==> src/rtl/cpu_types_pkg.sv <==
// Shared CPU types: machine word, opcode field, HALT encoding,
// IF/ID bundle and the fetch-stage state encoding.
package cpu_types_pkg;

   typedef logic [31:0] word_t;
   typedef logic [5:0]  opcode_t;

   localparam opcode_t HALT = 6'b111111;

   typedef struct packed {
      word_t instr;
      word_t npc;
      logic  valid;
   } if_id_t;

   typedef enum logic [1:0] {
      FETCH      = 2'd0,
      REDIR_PEND = 2'd1,
      HALTED     = 2'd2
   } fetch_state_t;

endpackage

==> src/rtl/fetch_stage_if_id_reg.sv <==
// IF/ID pipeline latch: flush inserts a bubble and beats en,
// en captures a fetched word, otherwise the latch holds.
module if_id_reg
   import cpu_types_pkg::*;
(
   input  logic        CLK,
   input  logic        RST,
   input  logic        en,
   input  logic        flush,
   input  logic [31:0] instr,
   input  logic [31:0] npc,
   output logic [31:0] ifid_instr,
   output logic [31:0] ifid_npc,
   output logic        ifid_valid
);

   if_id_t q;

   always_ff @(posedge CLK) begin
      if (RST || flush) begin
         q <= '0;
      end else if (en) begin
         q <= '{instr: instr, npc: npc, valid: 1'b1};
      end
   end

   assign ifid_instr = q.instr;
   assign ifid_npc   = q.npc;
   assign ifid_valid = q.valid;

endmodule

==> src/rtl/fetch_stage.sv <==
// Instruction fetch: PC register, next-PC selection and the
// fetch FSM that parks a redirect across an icache miss.
module fetch_stage
   import cpu_types_pkg::*;
#(
   parameter logic [31:0] PC_RESET = 32'h0000_0000
) (
   input  logic        CLK,
   input  logic        RST,
   input  logic        ihit,
   input  logic [31:0] imemload,
   input  logic        hazard,
   input  logic        branch,
   input  logic        jump,
   input  logic [31:0] redirect_pc,
   output logic        imemREN,
   output logic [31:0] imemaddr,
   output logic [31:0] ifid_instr,
   output logic [31:0] ifid_npc,
   output logic        ifid_valid,
   output logic        fetch_halted
);

   fetch_state_t state;
   word_t        pc;
   word_t        tgt_q;
   word_t        pc_plus4;

   logic redir;
   logic accept;
   logic is_halt;
   logic take;
   logic park;
   logic stop;
   logic step;
   logic en;
   logic flush;

   assign redir    = (branch | jump) & ~hazard;
   assign accept   = ihit & ~hazard;
   assign is_halt  = (imemload[31:26] == HALT);
   assign pc_plus4 = pc + 32'd4;

   // Mutually exclusive FETCH actions; hazard makes them all zero.
   assign take = redir & ihit;
   assign park = redir & ~ihit;
   assign stop = accept & ~redir & is_halt;
   assign step = accept & ~redir & ~is_halt;

   assign imemaddr = pc;
   assign imemREN  = ~RST & (state != HALTED);

   always_comb begin
      en    = 1'b0;
      flush = 1'b0;
      unique case (state)
         FETCH: begin
            en    = accept;
            flush = redir | (~ihit & ~hazard);
         end
         REDIR_PEND: flush = 1'b1;
         default: ;
      endcase
   end

   always_ff @(posedge CLK) begin
      if (RST) begin
         pc           <= PC_RESET;
         tgt_q        <= '0;
         state        <= FETCH;
         fetch_halted <= 1'b0;
      end else begin
         unique case (state)
            FETCH: begin
               unique case (1'b1)
                  take: pc <= redirect_pc;
                  park: begin
                     tgt_q <= redirect_pc;
                     state <= REDIR_PEND;
                  end
                  stop: begin
                     fetch_halted <= 1'b1;
                     state        <= HALTED;
                  end
                  step: pc <= pc_plus4;
                  default: ;
               endcase
            end
            REDIR_PEND: begin
               // Address stays stable until the miss returns.
               if (accept) begin
                  pc    <= redir ? redirect_pc : tgt_q;
                  state <= FETCH;
               end else if (redir) begin
                  tgt_q <= redirect_pc;
               end
            end
            HALTED: ;
            default: state <= FETCH;
         endcase
      end
   end

   if_id_reg u_if_id (
      .CLK        (CLK),
      .RST        (RST),
      .en         (en),
      .flush      (flush),
      .instr      (imemload),
      .npc        (pc_plus4),
      .ifid_instr (ifid_instr),
      .ifid_npc   (ifid_npc),
      .ifid_valid (ifid_valid)
   );

endmodule

==> config.mk <==
export PLATFORM = asap7
export DESIGN_NAME = fetch_stage
export DESIGN_NICKNAME = d
export VERILOG_FILES = /design/src/rtl/cpu_types_pkg.sv /design/src/rtl/fetch_stage_if_id_reg.sv /design/src/rtl/fetch_stage.sv
export SDC_FILE = /design/constraint.sdc
export NUM_CORES = 1
export LEC_CHECK = 0
export BUFFER_PORTS_ARGS = -buffer_cell BUFx2_ASAP7_75t_R
export CORE_MARGIN = 3
export CORE_UTILIZATION = 45
export CORNER = TC
export DETAILED_ROUTE_END_ITERATION = 8
export GPL_TIMING_DRIVEN = 0
export PLACE_DENSITY = 0.69
export RECOVER_POWER = 50
export SLEW_MARGIN = 40
export SYNTH_ARGS = -nofsm -noshare
export SYNTH_HDL_FRONTEND = slang
export SYNTH_SLANG_ARGS = --single-unit
==> constraint.sdc <==
# times in ps, capacitances in fF
create_clock -name CLK -period 440 [get_ports CLK]
set_input_delay 66 -clock CLK [delete_from_list [all_inputs] [get_ports CLK]]
set_output_delay 66 -clock CLK [all_outputs]
set_load 5 [all_outputs]
==> results.py, run 1 <==
metrics = {
    "sta": {
        "setup_tns_ps": 0,
        "fin_crit_ps": 364,
        "finalCritPeriodShare": 0.828,
        "max_freq_mhz": 2750,
        "setup_viol": 0,
        "slew_headroom": 0.773,
        "maxSlewViolCount": 0,
        "finalHoldViolCount": 0,
        "rsz0062_at_grt": "no",
        "finClkSkew_ps": 5.64,
        "worst_slew_pin_slew_ps": 72.5,
    },
    "route": {
        "wl_per_cell_um": 2.62,
        "dr_wl_m3_mm": 1.21,
        "drc": 0,
        "wl_m4_um": 405,
        "drt-m2-wl_mm": 1.13,
        "first_pass_iters": 4,
        "drtIter0Drc": 201,
        "top_layer_used": "M5",
        "drt_wl_total_mm": 2.88,
        "vias": 7977,
        "vias_per_cell": 7.25,
        "ant_nets": 0,
    },
    "clock_network": {
        "cts_tree": "done",
        "clkSlewWorstSetupHoldPaths_ps": 16,
        "htree_levels": 4,
        "clock_path_buffers": 2,
        "post_cts.repair.setup_buffers": 0,
        "cts_resized": 0,
        "cts_hold_buf": 0,
        "cts_root_buf": "BUFx4",
        "cts_sinks": 132,
        "cts_buffers": 17,
        "clk_latency_ps": 85,
    },
    "synth": {
        "synth_seq_cells": 132,
        "ys_warn_count": 1,
        "synth_area_leaders": "DFFHQNx1 (39%), OA211x2 (12%), OR2x2 (5.2%)",
        "yosysTopAreaCell": "DFFHQNx1",
        "synth_cell_types": 38,
        "ys_seq_area_frac": 0.388,
        "syn_area_sq_um": 99.3,
        "netlist_instances": 793,
        "yosysTopAreaCellShare": 0.388,
        "synth_area_per_cell_sq_um": 0.125,
        "synth_fp_nets": 863,
    },
    "grt": {
        "grt_max_degree": 17,
        "grt_pass1_wl_mm": 4.15,
        "track_usage": 0.0770,
        "grt_pass1_vias": 6878,
        "grt-ovfl-total": 0,
    },
    "min_path": {
        "min_path_cells": 3,
        "hold_path.class": "in2reg",
    },
    "critical_path": {
        "crit_chain": "BUFx2, OR4x2, OR3x1, BUFx6f, OR3x2, OR3x1, AO32x1, OA21x2",
        "path_buf_inv": 2,
        "crit_fanout": 9,
        "path_common_cell": "OR3x1",
        "crit_type": "reg2reg",
        "arrival_ps": 442,
        "path_delay_family": "simple AND/OR/NAND/NOR gates",
        "startpoint_type": "flop",
        "cpMaxStageDelayCell": "OR4x2",
        "worstRegToRegCells": 8,
        "endpoint_kind": "flop",
        "worst_ep_required_time_ps": 518,
        "path_depth": 8,
        "cpPeakStageDelay_ps": 57,
    },
    "place": {
        "dpl.hpwl_mm": 2.32,
        "portBuffers": 167,
        "place_congestion": 0.562,
    },
    "power_and_ir_drop": {
        "p_leak_uw": 0.112,
        "clockPowerShare": 0.400,
        "seq_power_share": 0.421,
        "p_sw_uw": 275,
        "power.internal_uw": 654,
        "peakVddDrop_mv": 2.82,
        "p_per_area_nw_per_um2": 7700,
        "switching_share": 0.296,
        "combPwrFrac": 0.179,
        "power_uw": 929,
    },
    "floorplanning": {
        "initial_utilization": 0.460,
        "die_width_um": 20.9,
        "rows": 54,
        "die_area_sq_um": 435,
        "ios": 169,
        "core-area_sq_um": 216,
        "die_h_um": 20.9,
    },
    "run_status": {
        "status": "complete, no violations",
    },
    "cells_and_area": {
        "layout.cells.most_common": "BUFx2",
        "fillers": 1213,
        "n_antenna_cell": 0,
        "layout_common_cells": "BUFx2 (227), DFFHQNx1 (132), INVx1 (118)",
        "num-nets-final": 1049,
        "area_delta_synth_final_pct": 21.4,
        "drive_above_1_share": 0.508,
    },
    "job": {
        "maxCapViolations": 0,
    },
}
worst register-to-register path: stages (launching register included):
cell and delay, ps:
DFFHQNx1 49, BUFx2 34, OR4x2 58, OR3x1 41, BUFx6f 25, OR3x2 49
OR3x1 46, AO32x1 34, OA21x2 24
through the flow:
stage               std cells  hold WS (ps)  worst slack (ps)  utilization  area (sq um)
floorplan                 793          55.8               111            -          99.3
global placement         1068          59.7              86.8        0.531           115
detailed placement       1068          60.7              86.2        0.531           115
CTS                      1100          11.3              82.4        0.559           121
global route             1100          8.06              67.9        0.559           121
finish                   1100          13.2              75.9        0.559           121
sequential cells by signal, indices dropped and copies added, names as in the netlist:
register,flops
u_if_id.ifid_instr,32
state,2
u_if_id.ifid_valid,1
imemaddr,32
tgt_q,32
fetch_halted,1
u_if_id.ifid_npc,32
layer usage:
layer | vias to the layer above | global-route usage
M5 | 0 | 0.0251
M2 | 4264 | 0.176
M1 | 3087 | -
M3 | 536 | 0.136
M7 | - | 0
M6 | 0 | 0
M4 | 90 | 0.0409
cell usage after synthesis (all sizes together):
master  count
DFFHQN    132
INV       118
OA211     102
BUF        61
OR2        60
AO21       48
NAND2      47
OA21       35
AND2       30
OR3        22
AND3       20
NOR2       19
AOI211     16
AOI21      11
XNOR2      11
OR4        10
AO221       9
AO32        8
OAI21       7
AND4        5
AOI22       4
AOI221      3
OR5         3
AND5        2
NAND3       2
OAI22       2
AO211       1
AO222       1
AO22        1
NOR3        1
OA31        1
XOR2        1
cell families (layout without fill, tap and decap cells):
logic type      Yosys count  in the layout  share of synthesized area
buf+inv                 179            378                     0.0984
xor+xnor                 12             12                     0.0198
compound gates          249            249                      0.293
flops                   132            132                      0.388
simple gates            221            221                      0.202
area by class of cell:
type                    count  area, sq um  area share
multi-input cells         482         51.0       0.423
flip-flops and latches    132         38.5       0.319
repair buffers            167         12.2       0.101
inverters                 118         5.16      0.0428
plain buffers              61         4.52      0.0375
clock buffers              18         3.81      0.0316
well taps                 108         3.15      0.0261
clock inverters            14         2.25      0.0186
power by group through the flow:
stage / sequential (uW) / combinational (uW) / clock [uW]
after floorplan: 401 / 123 / 0
after global placement: 403 / 167 / 0
after detailed placement: 403 / 167 / 0
after CTS: 391 / 168 / 374
after global routing: 392 / 174 / 385
final: 391 / 167 / 371
worst paths after layout:
kind                                 startpoint      endpoint  slack [ps]
worst max-delay path                imemaddr[2]  imemaddr[31]          76
worst min-delay path            redirect_pc[14]  imemaddr[14]          13
worst max register to register      imemaddr[2]  imemaddr[31]          76
worst min register to register      imemaddr[0]   imemaddr[0]          61
Note: power is estimated with default switching activity, not from simulation.
==> run 2, diff against run 1 <==
ABC_AREA = 1   (was unset)
PLACE_DENSITY = 0.68   (was 0.69)
clock period = 367 ps   (was 440 ps; I/O delays follow)
==> run 2 against run 1 <==
Against the previous run: synthesized cell count increased by 23%; clock power increased by 46%; clock skew increased by 0.48 ps; global-route usage about the same; final area increased by 14%; clock-buffer cell count increased by 3; die area increased by 11%; utilization decreased by 0.70 points; largest power group is now the clock network; critical endpoint is now imemaddr[30]; flip-flop and latch count unchanged; maximum frequency increased by 6.7%; cell count increased by 17%; first-iteration DRC count decreased by 35%.
==> results.py, run 2 <==
metrics = {
    "cells_and_area": {
        "layout_common_cells": "BUFx2 (228), DFFHQNx1 (132), INVx1 (124)",
        "drive_above_1_share": 0.391,
        "n_antenna_cell": 0,
        "num-nets-final": 1232,
        "fillers": 1415,
        "design_area_sq_um": 138,
        "area_delta_synth_final_pct": 19.9,
        "layout.cells.most_common": "BUFx2",
    },
    "grt": {
        "grt_pass1_wl_mm": 4.63,
        "grt-ovfl-total": 0,
        "grt_pass1_vias": 7968,
        "track_usage": 0.0773,
        "grt_max_degree": 17,
    },
    "synth": {
        "ys.flop_type": "DFFHQNx1",
        "netlist_instances": 976,
        "synth_cell_types": 23,
        "yosysTopAreaCellShare": 0.335,
        "synth_most_common_cell": "DFFHQNx1",
        "yosysTopAreaCell": "DFFHQNx1",
        "ys_warn_count": 1,
        "synth_seq_cells": 132,
        "syn_area_sq_um": 115,
        "synth_fp_nets": 1046,
        "synth_area_leaders": "DFFHQNx1 (34%), AOI21x1 (8.5%), NOR2x1 (8.5%)",
        "ys_seq_area_frac": 0.335,
        "synth_area_per_cell_sq_um": 0.118,
        "ys_async_sr_fraction": 0,
        "yosys-top-cells-count": "DFFHQNx1 (132), INVx1 (124), NOR2x1 (111)",
    },
    "min_path": {
        "min_path_cells": 3,
        "hold_path.class": "in2reg",
    },
    "critical_path": {
        "worstRegToRegCells": 8,
        "worst_ep_required_time_ps": 436,
        "crit_fanout": 6,
        "crit_type": "reg2reg",
        "endpoint_kind": "flop",
        "startpoint_type": "flop",
        "arrival_ps": 410,
    },
    "clock_network": {
        "clkSlewWorstSetupHoldPaths_ps": 17,
        "cts_tree": "done",
        "cts_sinks": 132,
        "clock_path_buffers": 2,
        "cts_root_buf": "BUFx4",
        "htree_levels": 4,
        "cts_resized": 0,
        "post_cts.repair.setup_buffers": 0,
        "cts_buffers": 17,
        "clk_latency_ps": 86,
        "cts_hold_buf": 0,
    },
    "sta": {
        "slew_headroom": 0.736,
        "finalCritPeriodShare": 0.930,
        "finClkSkew_ps": 6.12,
        "setup_tns_ps": 0,
        "rsz0062_at_grt": "no",
        "fin_crit_ps": 341,
        "setup_viol": 0,
        "worst_slew_pin_slew_ps": 84.5,
        "max_freq_mhz": 2930,
        "finalHoldViolCount": 0,
        "maxSlewViolCount": 0,
    },
    "floorplanning": {
        "rows": 58,
        "die_width_um": 22.0,
        "initial_utilization": 0.460,
        "core-area_sq_um": 249,
        "die_h_um": 22.0,
        "die_area_sq_um": 483,
        "ios": 169,
    },
    "route": {
        "drt_wl_total_mm": 3.15,
        "vias": 8814,
        "wl_per_cell_um": 2.44,
        "drtIter0Drc": 130,
        "first_pass_iters": 4,
        "vias_per_cell": 6.83,
        "drc": 0,
        "ant_nets": 0,
    },
    "power_and_ir_drop": {
        "peakVddDrop_mv": 4.24,
        "p_per_area_nw_per_um2": 9620,
        "p_leak_uw": 0.125,
    },
    "job": {
        "maxCapViolations": 0,
    },
    "run_status": {
        "status": "complete, no violations",
    },
    "place": {
        "dpl.hpwl_mm": 2.66,
        "place_congestion": 0.575,
        "dpl-instance-area_sq_um": 130,
        "portBuffers": 167,
    },
}
==> run 2: changes by cell type in the layout (fill, tap and decap cells not counted), moves of 11 or more <==
| cell | delta |
|---|---|
| OR2x2 | -59 |
| OAI22x1 | +11 |
| AND2x2 | +35 |
| NAND2x1 | +26 |
| AOI21x1 | +73 |
| AND3x1 | +19 |
| OAI21x1 | +44 |
| OA21x2 | +46 |
| XOR2x2 | +20 |
| NOR2x1 | +92 |
| AO21x1 | +31 |
| OA211x2 | -79 |
| OR3x1 | -21 |
| AOI211x1 | -16 |
==> run 2: critical path, stage by stage (launching register included) <==
cell and delay [ps]:
DFFHQNx1 77, NOR2x1 34, NAND2x1 34, NOR2x1 43
NAND2x1 36, NOR2x1 31, XOR2x2 43, OAI21x1 11
AOI21x1 14
==> run 2: path summary, 6_finish.rpt <==
path             startpoint            to  slack [ps]
min          redirect_pc[0]      tgt_q[0]           5
max             imemaddr[2]  imemaddr[30]          26
max reg2reg     imemaddr[2]  imemaddr[30]          26
min reg2reg        tgt_q[0]      tgt_q[0]          64
==> run 2: cell families after synthesis <==
family / count (synthesis) / share of synthesized area
AO/OA/AOI/OAI: 333 / 0.313
AND/OR/NAND/NOR: 297 / 0.231
buffers and inverters: 193 / 0.0917
flip-flops: 132 / 0.335
XOR/XNOR: 21 / 0.0293
==> run 2: power breakdown <==
part / total (uW) / leakage, uW / internal (uW) / switching [uW]
Combinational: 293 / 0.0857 / 115 / 177
Clock: 542 / 0.00968 / 322 / 220
Sequential: 490 / 0.0294 / 467 / 23.3
==> run 2: area by class of cell <==
cell class / instances / area (sq um) / share of cell area
clock buffer: 21 / 5.12 / 0.0372
timing repair buffer: 167 / 12.2 / 0.0884
sequential: 132 / 38.5 / 0.280
buffer: 64 / 4.80 / 0.0348
multi-input combinational: 651 / 65.8 / 0.478
inverter: 129 / 5.72 / 0.0415
tap: 116 / 3.38 / 0.0246
clock inverter: 11 / 2.20 / 0.0160
==> run 2: routing by layer <==
| metal | vias up | wire length [um] | GRT usage | part of all wire |
|---|---|---|---|---|
| M6 | 0 | 0 | 0 | 0 |
| M4 | 134 | 385 | 0.0352 | 0.12 |
| M2 | 4643 | 1220 | 0.172 | 0.39 |
| M3 | 497 | 1340 | 0.138 | 0.43 |
| M1 | 3538 | - | - | - |
| M5 | 2 | 207 | 0.0343 | 0.066 |
| M7 | - | 0 | 0 | 0 |
==> run 2: through the flow <==
| stage | total power (uW) | hold slack (ps) | std cells | setup slack, ps | util |
|---|---|---|---|---|---|
| final | 1320 | 4.95 | 1291 | 25.8 | 0.552 |
| after global routing | 1360 | 1.25 | 1291 | 16.3 | 0.552 |
| after CTS | 1330 | 3.04 | 1291 | 27.4 | 0.552 |
| after detailed placement | 800 | 65.2 | 1259 | 21.3 | 0.523 |
| after global placement | 798 | 64.4 | 1259 | 21.9 | 0.523 |
| after floorplan | 733 | 62.2 | 976 | 70.8 | - |
==> run 3, diff against run 2 <==
BUFFER_PORTS_ARGS = -buffer_cell BUFx4_ASAP7_75t_R   (was -buffer_cell BUFx2_ASAP7_75t_R)
HOLD_SLACK_MARGIN = 5.0   (was unset)
REMOVE_ABC_BUFFERS = 1   (was unset)
==> run 3 against run 2 <==
Against the previous run: cell count decreased by 2.4%; clock power decreased by 16%; register-to-register slack got worse by 12 ps; die area unchanged; clock-buffer cell count increased by 2; largest cell class unchanged; largest power group is now registers.
==> results.py, run 3 (synthesized netlist as in run 2, its figures left out) <==
metrics = {
    "floorplanning": {
        "die_width_um": 22.0,
        "core-area_sq_um": 249,
        "die_h_um": 22.0,
        "ios": 169,
        "initial_utilization": 0.460,
        "die_area_sq_um": 483,
        "rows": 58,
    },
    "sta": {
        "max_freq_mhz": 2790,
        "fin_crit_ps": 358,
        "setup_viol": 0,
        "worst_slew_pin_slew_ps": 154,
        "finClkSkew_ps": 5.31,
        "setup_tns_ps": 0,
        "finalHoldViolCount": 0,
        "hold_slack_ps": 14.0,
        "finalCritPeriodShare": 0.976,
        "rsz0062_at_grt": "yes",
        "slew_headroom": 0.520,
        "maxSlewViolCount": 0,
    },
    "clock_network": {
        "cts_sinks": 132,
        "htree_levels": 4,
        "cts_hold_buf": 0,
        "cts_tree": "done",
        "clkSlewWorstSetupHoldPaths_ps": 15,
        "cts_root_buf": "BUFx4",
        "clock_path_buffers": 2,
        "clk_latency_ps": 84,
        "cts_buffers": 17,
    },
    "critical_path": {
        "cpMaxStageDelayCell": "NOR2x2",
        "cpPeakStageDelay_ps": 64,
        "path_depth": 11,
        "worstRegToRegCells": 12,
        "crit_fanout": 37,
        "startpoint": "ihit",
        "endpoint_kind": "flop",
        "path_buf_inv": 5,
        "timing.rr.start": "state[1]",
        "arrival_ps": 418,
        "worst_ep_required_time_ps": 427,
        "crit_type": "in2reg",
        "crit_chain": "BUFx4, INVx2, NOR2x2, INVx2, NOR2x1, NAND2x2, BUFx12, NOR2x1, INVx1, AO21x1, AOI21x1",
        "ff2ff_setup_slack_ps": 14,
        "startpoint_type": "input port",
        "path_delay_family": "simple AND/OR/NAND/NOR gates",
        "regToRegEndpoint": "imemaddr[24]",
    },
    "place": {
        "dp_cells": 1222,
        "dpl.hpwl_mm": 2.35,
        "place_congestion": 0.556,
        "portBuffers": 168,
    },
    "cells_and_area": {
        "postLayoutCoreUtil": 0.569,
        "area_delta_synth_final_pct": 23.7,
        "n_antenna_cell": 0,
        "num-nets-final": 1202,
        "layout_common_cells": "BUFx4 (169), DFFHQNx1 (131), INVx1 (120)",
        "layout.cells.most_common": "BUFx4",
        "final_cells": 1260,
        "drive_above_1_share": 0.382,
    },
    "route": {
        "vias_per_cell": 6.87,
        "drtIter0Drc": 134,
        "first_pass_iters": 4,
        "ant_nets": 0,
        "wl_per_cell_um": 2.42,
        "vias": 8651,
        "drc": 0,
        "drt_wl_total_mm": 3.05,
    },
    "grt": {
        "grt_pass1_wl_mm": 4.53,
        "grt-ovfl-total": 0,
        "use_m4": 0.0401,
        "grt.m3_usage": 0.131,
        "grt_use_m2": 0.170,
        "grt.busiest_layer": "M2",
        "grt_max_degree": 40,
        "track_usage": 0.0743,
        "grt_pass1_vias": 7790,
    },
    "min_path": {
        "worstHoldStart": "redirect_pc[1]",
        "hold_path.class": "in2reg",
        "min_path_cells": 3,
        "whs_endpoint": "tgt_q[1]",
    },
    "job": {
        "maxCapViolations": 0,
    },
    "power_and_ir_drop": {
        "p_leak_uw": 0.141,
        "peakVddDrop_mv": 3.40,
        "p_per_area_nw_per_um2": 8930,
    },
    "run_status": {
        "status": "complete, no violations",
    },
}
run 3: cell count changes in the layout (fill, tap and decap cells not counted), sizes merged:
cell and change:
CKINVDC -4, BUF -28, INV +1
run 3: routing by layer:
metal  wire, um  vias to the layer above
M7            0                        -
M2         1270                     4652
M1            -                     3477
M3         1290                      420
M6            0                        0
M4          356                      102
M5          134                        0
run 3: worst max-delay path by stage:
| stage | to | slack [ps] |
|---|---|---|
| 2_1_floorplan | imemaddr[21] | -371 |
| 3_3_place_gp | imemaddr[21] | -611 |
| 3_5_place_dp | tgt_q[31] | -107 |
| 4_1_cts | u_if_id.ifid_npc[5] | 0.8 |
| 5_1_grt | imemaddr[24] | -1 |
| 6_report | imemaddr[0] | 9 |
run 3: final cells by class:
cell class | instances | area [sq um]
multi-input combinational | 651 | 66.1
sequential | 132 | 38.5
inverter | 129 | 6.02
fill | 1386 | 107
timing repair buffer | 201 | 22.7
clock inverter | 8 | 0.744
tap | 116 | 3.38
clock buffer | 23 | 4.61
run 3: worst reg2reg max path, stage delays in order, from the launching register on:
cell	delay [ps]
DFFHQNx2	75
NAND2x2	21
BUFx6f	24
BUFx6f	26
INVx11	22
NAND2x2	25
NAND2x1	12
AOI21x1	20
BUFx6f	28
INVx5	20
BUFx16f	32
NOR2x1	28
AOI21x1	12
run 3: stage by stage:
stage / total power (uW) / instance area [sq um] / setup WS, ps
finish: 1270 / 142 / 8.83
global route: 1300 / 142 / -1.24
CTS: 1270 / 142 / 0.846
detailed placement: 822 / 136 / -107
global placement: 810 / 131 / -611
floorplan: 723 / 110 / -371
run 3: report_power, final:
| group | total, uW | internal [uW] | switching [uW] |
|---|---|---|---|
| sequential | 491 | 468 | 23.4 |
| clock | 457 | 270 | 186 |
| combinational | 320 | 143 | 177 |
run 3: what timing repair did:
| action | 4_1_cts | 5_1_grt |
|---|---|---|
| resized for setup | 12 | 7 |
| cloned | 0 | 0 |
| setup buffers | 4 | 3 |
| endpoints found under the setup margin | 125 | 42 |
| pin swaps | 1 | 0 |
